### src/rtl/multi_delay_line.sv
// Multi-channel delay line with a runtime-selectable latency (0..DEPTH) and a shared valid stream.
// Define MULTI_DELAY_LINE_STALL_EN to add the i_en stall input.
module multi_delay_line #(
  parameter int WIDTH    = 8,
  parameter int CHANNELS = 2,
  parameter int DEPTH    = 4,
  localparam int SELW    = $clog2(DEPTH + 1)
) (
  input  logic                      i_clk,
  input  logic                      i_rst,
`ifdef MULTI_DELAY_LINE_STALL_EN
  input  logic                      i_en,
`endif
  input  logic [CHANNELS*WIDTH-1:0] i_d,
  input  logic                      i_valid,
  input  logic [SELW-1:0]           i_delay_sel,
  input  logic                      i_flush,
  output logic [CHANNELS*WIDTH-1:0] o_d,
  output logic                      o_valid
);

  logic             shift_en;
  logic [SELW-1:0]  eff_sel;
  logic [SELW-1:0]  sel_reg;
  logic             change;
  logic             drop;
  logic [DEPTH-1:0] vld_reg;
  logic [DEPTH-1:0] vld_next;
  logic             tap_v;

`ifdef MULTI_DELAY_LINE_STALL_EN
  assign shift_en = i_en;
`else
  assign shift_en = 1'b1;
`endif

  always_comb begin
    eff_sel = i_delay_sel;
    if (i_delay_sel > SELW'(DEPTH))
      eff_sel = SELW'(DEPTH);
  end

  assign change = (eff_sel != sel_reg);
  assign drop   = change | i_flush;

  // A change or flush discards everything in flight but keeps the sample entering this cycle.
  always_comb begin
    vld_next    = '0;
    vld_next[0] = i_valid;
    for (int k = 1; k < DEPTH; k++)
      vld_next[k] = vld_reg[k-1] & ~drop;
  end

  always_ff @(posedge i_clk or posedge i_rst) begin
    if (i_rst) begin
      vld_reg <= '0;
      sel_reg <= '0;
    end else if (shift_en) begin
      vld_reg <= vld_next;
      sel_reg <= eff_sel;
    end
  end

  always_comb begin
    tap_v = 1'b0;
    for (int k = 0; k < DEPTH; k++)
      if (eff_sel == SELW'(k + 1))
        tap_v = vld_reg[k];
  end

  always_comb begin
    if (eff_sel == '0)
      o_valid = i_valid & ~change;
    else
      o_valid = tap_v & ~change & shift_en;
  end

  // Data stages shift every enabled edge; only vld_reg decides whether a tap is meaningful.
  for (genvar gi = 0; gi < CHANNELS; gi++) begin : g_chan
    logic [WIDTH-1:0] stage_reg [DEPTH];
    logic [WIDTH-1:0] tap_d;

    always_ff @(posedge i_clk or posedge i_rst) begin
      if (i_rst) begin
        for (int k = 0; k < DEPTH; k++)
          stage_reg[k] <= '0;
      end else if (shift_en) begin
        stage_reg[0] <= i_d[gi*WIDTH +: WIDTH];
        for (int k = 1; k < DEPTH; k++)
          stage_reg[k] <= stage_reg[k-1];
      end
    end

    always_comb begin
      tap_d = i_d[gi*WIDTH +: WIDTH];
      for (int k = 0; k < DEPTH; k++)
        if (eff_sel == SELW'(k + 1))
          tap_d = stage_reg[k];
    end

    assign o_d[gi*WIDTH +: WIDTH] = tap_d;
  end

endmodule

### config.mk
export PLATFORM = asap7
export DESIGN_NAME = multi_delay_line
export DESIGN_NICKNAME = d
export VERILOG_FILES = /design/src/rtl/multi_delay_line.sv
export SDC_FILE = /design/constraint.sdc
export NUM_CORES = 1
export LEC_CHECK = 0
export ABC_AREA = 1
export ABC_CLOCK_PERIOD_IN_PS = 468
export BUFFER_PORTS_ARGS = -buffer_cell BUFx2_ASAP7_75t_R
export CELL_PAD_IN_SITES_DETAIL_PLACEMENT = 1
export CELL_PAD_IN_SITES_GLOBAL_PLACEMENT = 2
export CORE_ASPECT_RATIO = 1.25
export CORE_UTILIZATION = 30
export CORNER = TC
export DETAILED_ROUTE_END_ITERATION = 16
export PLACE_DENSITY = 0.72
export RECOVER_POWER = 100
export REMOVE_ABC_BUFFERS = 1
export SETUP_SLACK_MARGIN = 2.0
export SKIP_LAST_GASP = 1
export SLEW_MARGIN = 20
export SYNTH_ARGS = -nofsm -noshare
export SYNTH_HDL_FRONTEND = slang
export SYNTH_SLANG_ARGS = --single-unit
### constraint.sdc
# times in ps, capacitances in fF
create_clock -name i_clk -period 468 [get_ports i_clk]
set_input_delay 70.2 -clock i_clk [delete_from_list [all_inputs] [get_ports i_clk]]
set_output_delay 70.2 -clock i_clk [all_outputs]
set_load 1 [all_outputs]
==> reports/results.ini, run 1 <==
[grt]
grt_usage_pct = 5.50
grt.busiest_layer = M2
gr-total-overflow = 0
grt_start_max_net_pins = 42
grt_pass1_vias = 2786
grtUsagem4_pct = 1.73
grt_pass1_wl_um = 1440
grt_util_m3_pct = 10.9
m2_usage_pct = 11.7

[synthesis]
synth_comb_area_leader = compound AO/OA/AOI/OAI gates
post_synth_and_or_nand_nor_area_fraction_pct = 12.0
syn_area_sq_um = 47.2
synth_warnings = 1
yosysMostFrequentCell = DFFASRHQNx1
synth-async-reset-ratio_pct = 100
synth-seq-cells = 71
synth_top_area_share_pct = 57.0
synth-main-ff-cell = DFFASRHQNx1
synth_cell_types = 25
avgSynthCellArea_sq_um = 0.161
ys_seq_area_share_pct = 57.0
synth-adder-area-share_pct = 0
synth_area_leaders = DFFASRHQNx1 (57%), AOI21x1 (8.6%), INVx1 (6.4%)
yosysTopAreaCell = DFFASRHQNx1
synthXorXnorAreaFrac_pct = 0.741
synth_compound_area_share_pct = 19.4
synthTopCellsByCount = DFFASRHQNx1 (71), INVx1 (69), AOI21x1 (35), NAND2x1 (19)
syn_inst = 294

[floorplanning]
pin_count = 40
start_util_pct = 30.7
die_y_um = 16.0
coreArea_sq_um = 154
fp.dieW_um = 13.2
die_area_sq_um = 212
placementRows = 51

[clock_network]
cts-root-buf = BUFx4
clock_path_buffers = 2
clk_pin_slew_ps = 22
cts_made_buffers = 9
cts_resized = 0
cts_sinks = 71
hold_buffers = 0
clkLatencyLatePin_ps = 63
cts_tree = done
htree_num_levels = 3
cts_setup_buffers = 0

[layout]
largest_reg_flops = 64
nFillCells = 905
drive_above_1_share_pct = 25.1
nNetsFinal = 427
diodes = 0
area_delta_synth_final_pct = 18.7
stdcell_count = 509

[run]
maxCapViolCount = 0

[run_status]
violations = slew limit
status = finished, violations left

[pwr]
ir_drop_mv = 2.00
p_per_area_nw_per_um2 = 5830
pwr-share-comb_pct = 16.7
p_leak_uw = 0.0317
p_int_uw = 229
clkPwrFrac_pct = 36.9
total_power_uw = 327
switching_share_pct = 29.8
switching_power_uw = 97.5
p_seq_share_pct = 46.3

[critical_path]
path_class = input port to output pin
reg2reg_setup_slack_ps = 282
path_max_fanout = 24
reg2regPathDepth = 4
arrival_ps = 333
worstReg2RegEnd = vld_reg[1]
startpoint = i_delay_sel[2]
critPathCaptureType = output pin
crit-reg2reg-launch = sel_reg[2]
worst_ep_required_time_ps = 398
start_kind = input port

[sta]
finalHoldViolations = 0
worst_slack_ps = 64.8
maxSlewViolCount = 42
timing.setup.tns_ps = 0
finalCritPeriodShare_pct = 86.2
worst_slew_pin_slew_ps = 353
holdWs_ps = 7.06
rsz0062_at_grt = no
slew_headroom_pct = -10.2
min_period_ps = 403
clock.fmax_mhz = 2480
setup_violations = 0
skew_ps = 3.17

[detailed_routing]
drt-total-wl_um = 886
wire_per_inst_um = 1.74
drtIter0Drc = 62
remaining_drc_errors = 0
vias = 2761
ant_nets = 0
drtPass1Iterations = 3
routed_via_density = 5.42

[min_path]
hold_start = i_d[2]
holdPathEnd = g_chan[0].stage_reg[26]
whs_path_depth = 1
hold_class = input port to flip-flop

[placed_design]
dpl.cell_count = 495
place.gp.congestion = 0.496
dp_slack_ps = 65.3
place.port_buffers = 39
place.detailed.hpwl_um = 593

==> critical path, cell delays in order <==
cell and delay [ps]:
BUFx2 68, NOR3x2 96, AOI21x1 32, AOI21x1 16
OAI21x1 15, BUFx2 21
==> layout by cell type (no fill, tap or decap) <==
| cell | netlist | layout |
|---|---|---|
| NAND2x1 | 19 | 19 |
| NAND2x2 | 2 | 2 |
| BUFx10 | 0 | 1 |
| XNOR2x1 | 2 | 2 |
| OA21x2 | 17 | 17 |
| OR3x1 | 2 | 2 |
| INVx2 | 1 | 1 |
| NOR3x2 | 2 | 2 |
| OR2x2 | 16 | 16 |
| AOI21x1 | 35 | 35 |
| BUFx2 | 3 | 42 |
| INVx11 | 1 | 1 |
| BUFx8 | 0 | 2 |
| AO21x1 | 17 | 17 |
| NAND3x1 | 0 | 1 |
| BUFx4 | 0 | 9 |
| OAI21x1 | 16 | 16 |
| AND2x2 | 1 | 1 |
| BUFx3 | 1 | 1 |
| DFFASRHQNx1 | 71 | 71 |
| INVx1 | 69 | 69 |
| NOR2x1 | 2 | 2 |
| TIEHIx1 | 1 | 71 |
| NOR2x2 | 5 | 5 |
| NAND3x2 | 2 | 1 |
| INVx5 | 1 | 1 |
==> final cells by class <==
cell class / instances / area, sq um / share of cell area, %
Inverter: 72 / 3.37 / 6.01
Sequential cell: 71 / 26.9 / 48.0
Clock buffer: 14 / 1.62 / 2.89
Timing Repair Buffer: 41 / 3.00 / 5.36
Tap cell: 102 / 2.97 / 5.31
Multi-Input combinational cell: 138 / 15.1 / 26.9
Tie cell: 71 / 3.11 / 5.54
==> power by group through the flow <==
stage,Clock [uW],Sequential [uW],Combinational (uW)
2_1_floorplan,0,155,38.9
6_report,121,152,54.7
5_1_grt,129,152,58.8
3_3_place_gp,0,155,55.5
3_5_place_dp,0,155,56.1
4_1_cts,123,151,56.3
==> metrics by stage <==
step,area [sq um],util (%)
6_report,56.1,36.4
4_1_cts,56.3,36.6
2_1_floorplan,48.6,-
3_3_place_gp,54.7,35.5
3_5_place_dp,54.7,35.5
5_1_grt,56.1,36.4
==> cells by family (layout without fill, tap and decap cells) <==
logic type / count (synthesis) / count (layout)
AO/OA/AOI/OAI: 85 / 85
buffers and inverters: 84 / 127
flip-flops: 71 / 71
AND/OR/NAND/NOR: 51 / 51
XOR/XNOR: 2 / 2
other: 1 / 71
==> layer usage <==
metal	wire, um	vias to the layer above
M1	-	1033
M2	353	1609
M3	446	88
M4	45	31
M5	41	0
M6	0	0
M7	0	-
==> worst max path at each step <==
| stage | endpoint | cells past startpoint | slack, ps |
|---|---|---|---|
| floorplan | g_chan[0].stage_reg[0] | 1 | 214 |
| global placement | o_d[4] | 6 | 65 |
| detailed placement | o_d[4] | 6 | 65 |
| CTS | o_d[4] | 6 | 65 |
| global route | o_d[4] | 6 | 52 |
| finish | o_d[4] | 6 | 65 |
Note: power is estimated with default switching activity, not from simulation.
==> run 2: changes to the inputs <==
--- a/config.mk
+++ b/config.mk
@@ -11,10 +11,10 @@
 export CELL_PAD_IN_SITES_DETAIL_PLACEMENT = 1
 export CELL_PAD_IN_SITES_GLOBAL_PLACEMENT = 2
 export CORE_ASPECT_RATIO = 1.25
-export CORE_UTILIZATION = 30
+export CORE_UTILIZATION = 44
 export CORNER = TC
 export DETAILED_ROUTE_END_ITERATION = 16
-export PLACE_DENSITY = 0.72
+export PLACE_DENSITY = 0.95
 export RECOVER_POWER = 100
 export REMOVE_ABC_BUFFERS = 1
 export SETUP_SLACK_MARGIN = 2.0
==> run 2 against run 1 <==
Against the previous run: the flow still finishes with violations (slew limit); first-iteration DRC count fell by 6.5%; clock-buffer cell count up 1; sequential power about the same; critical path depth is 1 higher; non-clock buffer count fell by 1; total power up 3.8%; clock skew rose by 1.0 ps; flip-flop and latch count stayed put; via count grew 3.2%; die area decreased by 28%; sequential share of layout area rose by 0.31 points; cell count fell by 3.3%.
==> reports/results.ini, run 2 (synthesized netlist as in run 1, its figures left out) <==
[sta]
rsz0062_at_grt = no  ; unchanged
setup_violations = 0  ; unchanged
slew_headroom_pct = -11.3  ; was -10.2%
min_period_ps = 422  ; was 403 ps
finalCritPeriodShare_pct = 90.2  ; was 86.2%
maxSlewViolCount = 42  ; unchanged
worst_slack_ps = 46.0  ; was 64.8 ps
worst_slew_pin_slew_ps = 356  ; was 353 ps
skew_ps = 4.18  ; was 3.17 ps
timing.setup.tns_ps = 0  ; unchanged
clock.fmax_mhz = 2370  ; was 2480 MHz
finalHoldViolations = 0  ; unchanged

[floorplanning]
die_y_um = 13.6  ; was 16.0 um
placementRows = 42  ; was 51
die_area_sq_um = 153  ; was 212 sq um
pin_count = 40  ; unchanged
fp.dieW_um = 11.3  ; was 13.2 um
coreArea_sq_um = 105  ; was 154 sq um
start_util_pct = 45.1  ; was 30.7%

[critical_path]
critPathCaptureType = output pin  ; unchanged
slowest_stage = BUFx2  ; was NOR3x2
crit_family = buffers and inverters  ; was simple AND/OR/NAND/NOR gates
cpPeakStageDelay_ps = 68  ; was 96 ps
path_max_fanout = 24  ; unchanged
reg2reg_setup_slack_ps = 286  ; was 282 ps
start_kind = input port  ; unchanged
arrival_ps = 352  ; was 333 ps
path_class = input port to output pin  ; unchanged
worst_ep_required_time_ps = 398  ; about the same
path_common_cell = BUFx2
critPathBufInv = 3  ; was 2
crit_chain = BUFx2 > INVx11 > NAND2x2 > NOR2x1 > AO21x1 > OAI21x1 > BUFx2  ; was BUFx2 > NOR3x2 > AOI21x1 > AOI21x1 > OAI21x1 > BUFx2

[clock_network]
clock_path_buffers = 2  ; unchanged
cts-root-buf = BUFx4  ; unchanged
cts_setup_buffers = 0  ; unchanged
hold_buffers = 0  ; unchanged
cts_resized = 0  ; unchanged
clk_pin_slew_ps = 22  ; about the same
htree_num_levels = 3  ; unchanged
clkLatencyLatePin_ps = 63  ; about the same
cts_tree = done  ; unchanged
cts_made_buffers = 9  ; unchanged
cts_sinks = 71  ; unchanged

[pwr]
p_int_uw = 241  ; was 229 uW
p_leak_uw = 0.0320  ; was 0.0317 uW
ir_drop_mv = 1.82  ; was 2.00 mV
pwr-share-comb_pct = 16.0  ; was 16.7%
switching_share_pct = 29.1  ; was 29.8%
switching_power_uw = 98.8  ; was 97.5 uW
p_per_area_nw_per_um2 = 6100  ; was 5830 nW/um^2
clkPwrFrac_pct = 39.3  ; was 36.9%
p_seq_share_pct = 44.6  ; was 46.3%

[layout]
nNetsFinal = 426  ; was 427
largest_reg_flops = 64  ; unchanged
diodes = 0  ; unchanged
drive_above_1_share_pct = 25.0  ; was 25.1%
finish.instance_area_sq_um = 55.7  ; was 56.1 sq um
stdcell_count = 492  ; was 509
final_cell_mix = DFFASRHQNx1 (71), TIEHIx1 (71), INVx1 (69)  ; unchanged
fin_util_pct = 53.2  ; was 36.4%
area_delta_synth_final_pct = 18.0  ; was 18.7%

[grt]
grt_usage_pct = 7.40  ; was 5.50%
gr-total-overflow = 0  ; unchanged
grt_pass1_vias = 2862  ; was 2786
grt_pass1_wl_um = 1390  ; was 1440 um
grt_start_max_net_pins = 42  ; unchanged

[detailed_routing]
wire_per_inst_um = 1.70  ; was 1.74 um
drtIter0Drc = 58  ; was 62
remaining_drc_errors = 0  ; unchanged
drtPass1Iterations = 3  ; unchanged
drt-total-wl_um = 835  ; was 886 um
vias = 2848  ; was 2761
ant_nets = 0  ; unchanged
routed_via_density = 5.79  ; was 5.42

[placed_design]
place.gp.congestion = 0.502  ; was 0.496
place_area_sq_um = 54.0  ; was 54.7 sq um
dp_slack_ps = 71.7  ; was 65.3 ps
place.port_buffers = 39  ; unchanged
dpl.cell_count = 476  ; was 495
place.detailed.hpwl_um = 560  ; was 593 um

[run]
maxCapViolCount = 0  ; unchanged

[run_status]
violations = slew limit  ; unchanged
status = finished, violations left  ; unchanged

[min_path]
hold_class = input port to flip-flop  ; unchanged

## run 2: changes by cell type in the layout (fill, tap and decap cells not counted), sizes merged
cell | previous run | this run
INV | 72 | 73
## run 2: power groups by stage
stage,Combinational [uW],Sequential [uW],Clock (uW)
floorplan,38.9,155,0
global placement,54.7,155,0
detailed placement,55.4,155,0
CTS,55.6,152,136
global route,58.1,152,141
finish,54.4,152,134
## run 2: path summary, 6_finish.rpt
path                                         start                       to  depth (start not counted)
min in group asynchronous                    i_rst  g_chan[0].stage_reg[22]                          2
max                                 i_delay_sel[2]                   o_d[8]                          7
min reg2reg                g_chan[1].stage_reg[17]   g_chan[1].stage_reg[9]                          1
max reg2reg                             sel_reg[2]               vld_reg[1]                          4
max in group asynchronous                    i_rst  g_chan[0].stage_reg[24]                          3
min                                         i_d[1]  g_chan[0].stage_reg[25]                          1
## run 2: per-stage QoR
stage	hold slack (ps)	total power, uW
floorplan	48.8	194
global placement	49.1	210
detailed placement	49.9	211
CTS	6.18	343
global route	2.18	351
finish	7.27	340
## run 2: layout make-up
cell class              count  area (sq um)
clock buffers              15          1.85
clock inverters             1        0.0729
fillers                   732          49.0
inverters                  72          3.37
multi-input cells         138          15.0
flip-flops and latches     71          26.9
well taps                  84          2.45
tie cells                  71          3.11
repair buffers             40          2.92
## run 2: routing by layer
metal | vias to the layer above | routed length [um] | global-route usage, %
M1 | 1032 | - | -
M2 | 1639 | 289 | 15.5
M3 | 137 | 448 | 15.2
M4 | 40 | 59 | 2.30
M5 | 0 | 38 | 3.27
M6 | 0 | 0 | 0
M7 | - | 0 | 0
==> run 3: changes to the inputs <==
--- a/config.mk
+++ b/config.mk
@@ -6,15 +6,15 @@
 export NUM_CORES = 1
 export LEC_CHECK = 0
 export ABC_AREA = 1
-export ABC_CLOCK_PERIOD_IN_PS = 468
+export ABC_CLOCK_PERIOD_IN_PS = 471
 export BUFFER_PORTS_ARGS = -buffer_cell BUFx2_ASAP7_75t_R
 export CELL_PAD_IN_SITES_DETAIL_PLACEMENT = 1
 export CELL_PAD_IN_SITES_GLOBAL_PLACEMENT = 2
 export CORE_ASPECT_RATIO = 1.25
-export CORE_UTILIZATION = 44
+export CORE_UTILIZATION = 41
 export CORNER = TC
 export DETAILED_ROUTE_END_ITERATION = 16
-export PLACE_DENSITY = 0.95
+export PLACE_DENSITY = 0.9
 export RECOVER_POWER = 100
 export REMOVE_ABC_BUFFERS = 1
 export SETUP_SLACK_MARGIN = 2.0
==> constraint.sdc (replaced) <==
# times in ps, capacitances in fF
create_clock -name i_clk -period 471 [get_ports i_clk]
set_input_delay 70.65 -clock i_clk [delete_from_list [all_inputs] [get_ports i_clk]]
set_output_delay 70.65 -clock i_clk [all_outputs]
set_load 1 [all_outputs]
==> run 3 against run 2 <==
Against the previous run: the run now ends clean; wire length decreased by 2.3%; cell count increased by 0.81%; design area increased by 0.16%; clock power decreased by 4%; total power decreased by 2.1%; flip-flop and latch count unchanged; worst setup slack improved by 29 ps; register-to-register slack improved by 3 ps; critical path type unchanged.
==> reports/results.ini, run 3 (synthesized netlist as in run 1, its figures left out) <==
[run_status]
status = completed  ; was finished, violations left

[grt]
grt_start_max_net_pins = 49  ; was 42
gr-total-overflow = 0  ; unchanged
grt_util_m3_pct = 13.9  ; was 15.2%
grt_pass1_vias = 2810  ; was 2862
m2_usage_pct = 13.8  ; was 15.5%
grt_usage_pct = 6.67  ; was 7.40%
grt.busiest_layer = M3  ; was M2
grtUsagem4_pct = 1.77  ; was 2.30%
grt_pass1_wl_um = 1350  ; was 1390 um

[sta]
finalCritPeriodShare_pct = 84.1
rsz0062_at_grt = no  ; unchanged
slew_headroom_pct = 34.4  ; was -11.3%
min_period_ps = 396
holdWs_ps = 7.65  ; was 7.27 ps
worst_slew_pin_slew_ps = 210  ; was 356 ps
timing.setup.tns_ps = 0  ; unchanged
setup_violations = 0  ; unchanged
clock.fmax_mhz = 2530
skew_ps = 4.00  ; was 4.18 ps
maxSlewViolCount = 0  ; was 42
finalHoldViolations = 0  ; unchanged

[floorplanning]
pin_count = 40  ; unchanged
placementRows = 44  ; was 42
die_area_sq_um = 162  ; was 153 sq um
start_util_pct = 41.6  ; was 45.1%
coreArea_sq_um = 114  ; was 105 sq um
fp.dieW_um = 11.6  ; was 11.3 um
die_y_um = 14.0  ; was 13.6 um

[layout]
largest_reg_flops = 64  ; unchanged
area_delta_synth_final_pct = 18.2  ; was 18.0%
final_cell_mix = DFFASRHQNx1 (71), TIEHIx1 (71), INVx1 (69)  ; unchanged
drive_above_1_share_pct = 25.2  ; was 25.0%
diodes = 0  ; unchanged
area.sequential_sq_um = 26.9  ; unchanged
finish.instance_area_sq_um = 55.8  ; was 55.7 sq um
multi_input_area_sq_um = 15.1  ; was 15.0 sq um
fin_util_pct = 49.1  ; was 53.2%
nNetsFinal = 426  ; unchanged
nFillCells = 762  ; was 732

[critical_path]
critPathBufInv = 2  ; was 3
crit_chain = BUFx2 > NOR3x2 > AOI21x1 > AOI21x1 > OAI21x1 > BUFx2  ; was BUFx2 > INVx11 > NAND2x2 > NOR2x1 > AO21x1 > OAI21x1 > BUFx2
cpPeakStageDelay_ps = 95  ; was 68 ps
path_class = input port to output pin  ; unchanged
arrival_ps = 325  ; was 352 ps
crit_family = simple AND/OR/NAND/NOR gates  ; was buffers and inverters
worst_ep_required_time_ps = 400  ; was 398 ps
critPathCaptureType = output pin  ; unchanged
slowest_stage = NOR3x2  ; was BUFx2
start_kind = input port  ; unchanged
reg2reg_setup_slack_ps = 289  ; was 286 ps
path_max_fanout = 24  ; unchanged

[clock_network]
cts-root-buf = BUFx4  ; unchanged
cts_sinks = 71  ; unchanged
hold_buffers = 0  ; unchanged
cts_resized = 0  ; unchanged
htree_num_levels = 3  ; unchanged
cts_made_buffers = 9  ; unchanged
clk_pin_slew_ps = 23  ; was 22 ps
clock_path_buffers = 2  ; unchanged
clkLatencyLatePin_ps = 62  ; was 63 ps
cts_setup_buffers = 0  ; unchanged
cts_tree = done  ; unchanged

[detailed_routing]
wire_per_inst_um = 1.65  ; was 1.70 um
ant_nets = 0  ; unchanged
drtIter0Drc = 37  ; was 58
vias = 2766  ; was 2848
remaining_drc_errors = 0  ; unchanged
drt-total-wl_um = 816  ; was 835 um
routed_via_density = 5.58  ; was 5.79
drtPass1Iterations = 5  ; was 3

[pwr]
ir_drop_mv = 1.42  ; was 1.82 mV
p_per_area_nw_per_um2 = 5960  ; was 6100 nW/um^2
p_leak_uw = 0.0319  ; was 0.0320 uW

[min_path]
hold_class = input port to flip-flop  ; unchanged

[placed_design]
place_area_sq_um = 54.1  ; was 54.0 sq um
place.gp.congestion = 0.502  ; unchanged
place.port_buffers = 39  ; unchanged
place.detailed.hpwl_um = 571  ; was 560 um

[run]
maxCapViolCount = 0  ; unchanged

run 3: per-stage QoR:
step	instances	setup slack [ps]	power [uW]
5_1_grt	496	58.6	344
3_3_place_gp	480	74.4	208
2_1_floorplan	352	217	193
3_5_place_dp	480	71.3	209
6_report	496	75.1	332
4_1_cts	496	71.1	335
run 3: power by group:
part	switching, uW	total, uW	internal (uW)
Combinational	33.7	53.9	20.2
Clock	60.1	128	68.0
Sequential	4.39	150	146
Total	98.1	332	234
run 3: routing by layer:
layer  share of wire (%)  vias up  routed length, um
M6                     0        0                  0
M4                   6.1       35                 50
M3                    55      105                445
M2                    35     1593                286
M1                     -     1033                  -
M5                   4.2        0                 34
M7                     0        -                  0
run 3: worst paths after layout:
kind | start | to | depth (start not counted)
min in group asynchronous | i_rst | g_chan[0].stage_reg[22] | 2
min reg2reg | g_chan[1].stage_reg[22] | g_chan[1].stage_reg[14] | 1
max reg2reg | sel_reg[2] | vld_reg[1] | 4
min | i_d[0] | g_chan[0].stage_reg[24] | 1
max in group asynchronous | i_rst | g_chan[0].stage_reg[9] | 3
max | i_delay_sel[2] | o_d[7] | 6
run 3: area by class of cell:
cell class,count,area share (%)
Tie cell,71,5.57
Clock inverter,1,0.157
Timing Repair Buffer,40,5.23
Inverter,72,6.04
Multi-Input combinational cell,138,27.0
Tap cell,88,4.60
Clock buffer,15,3.14
Sequential cell,71,48.2
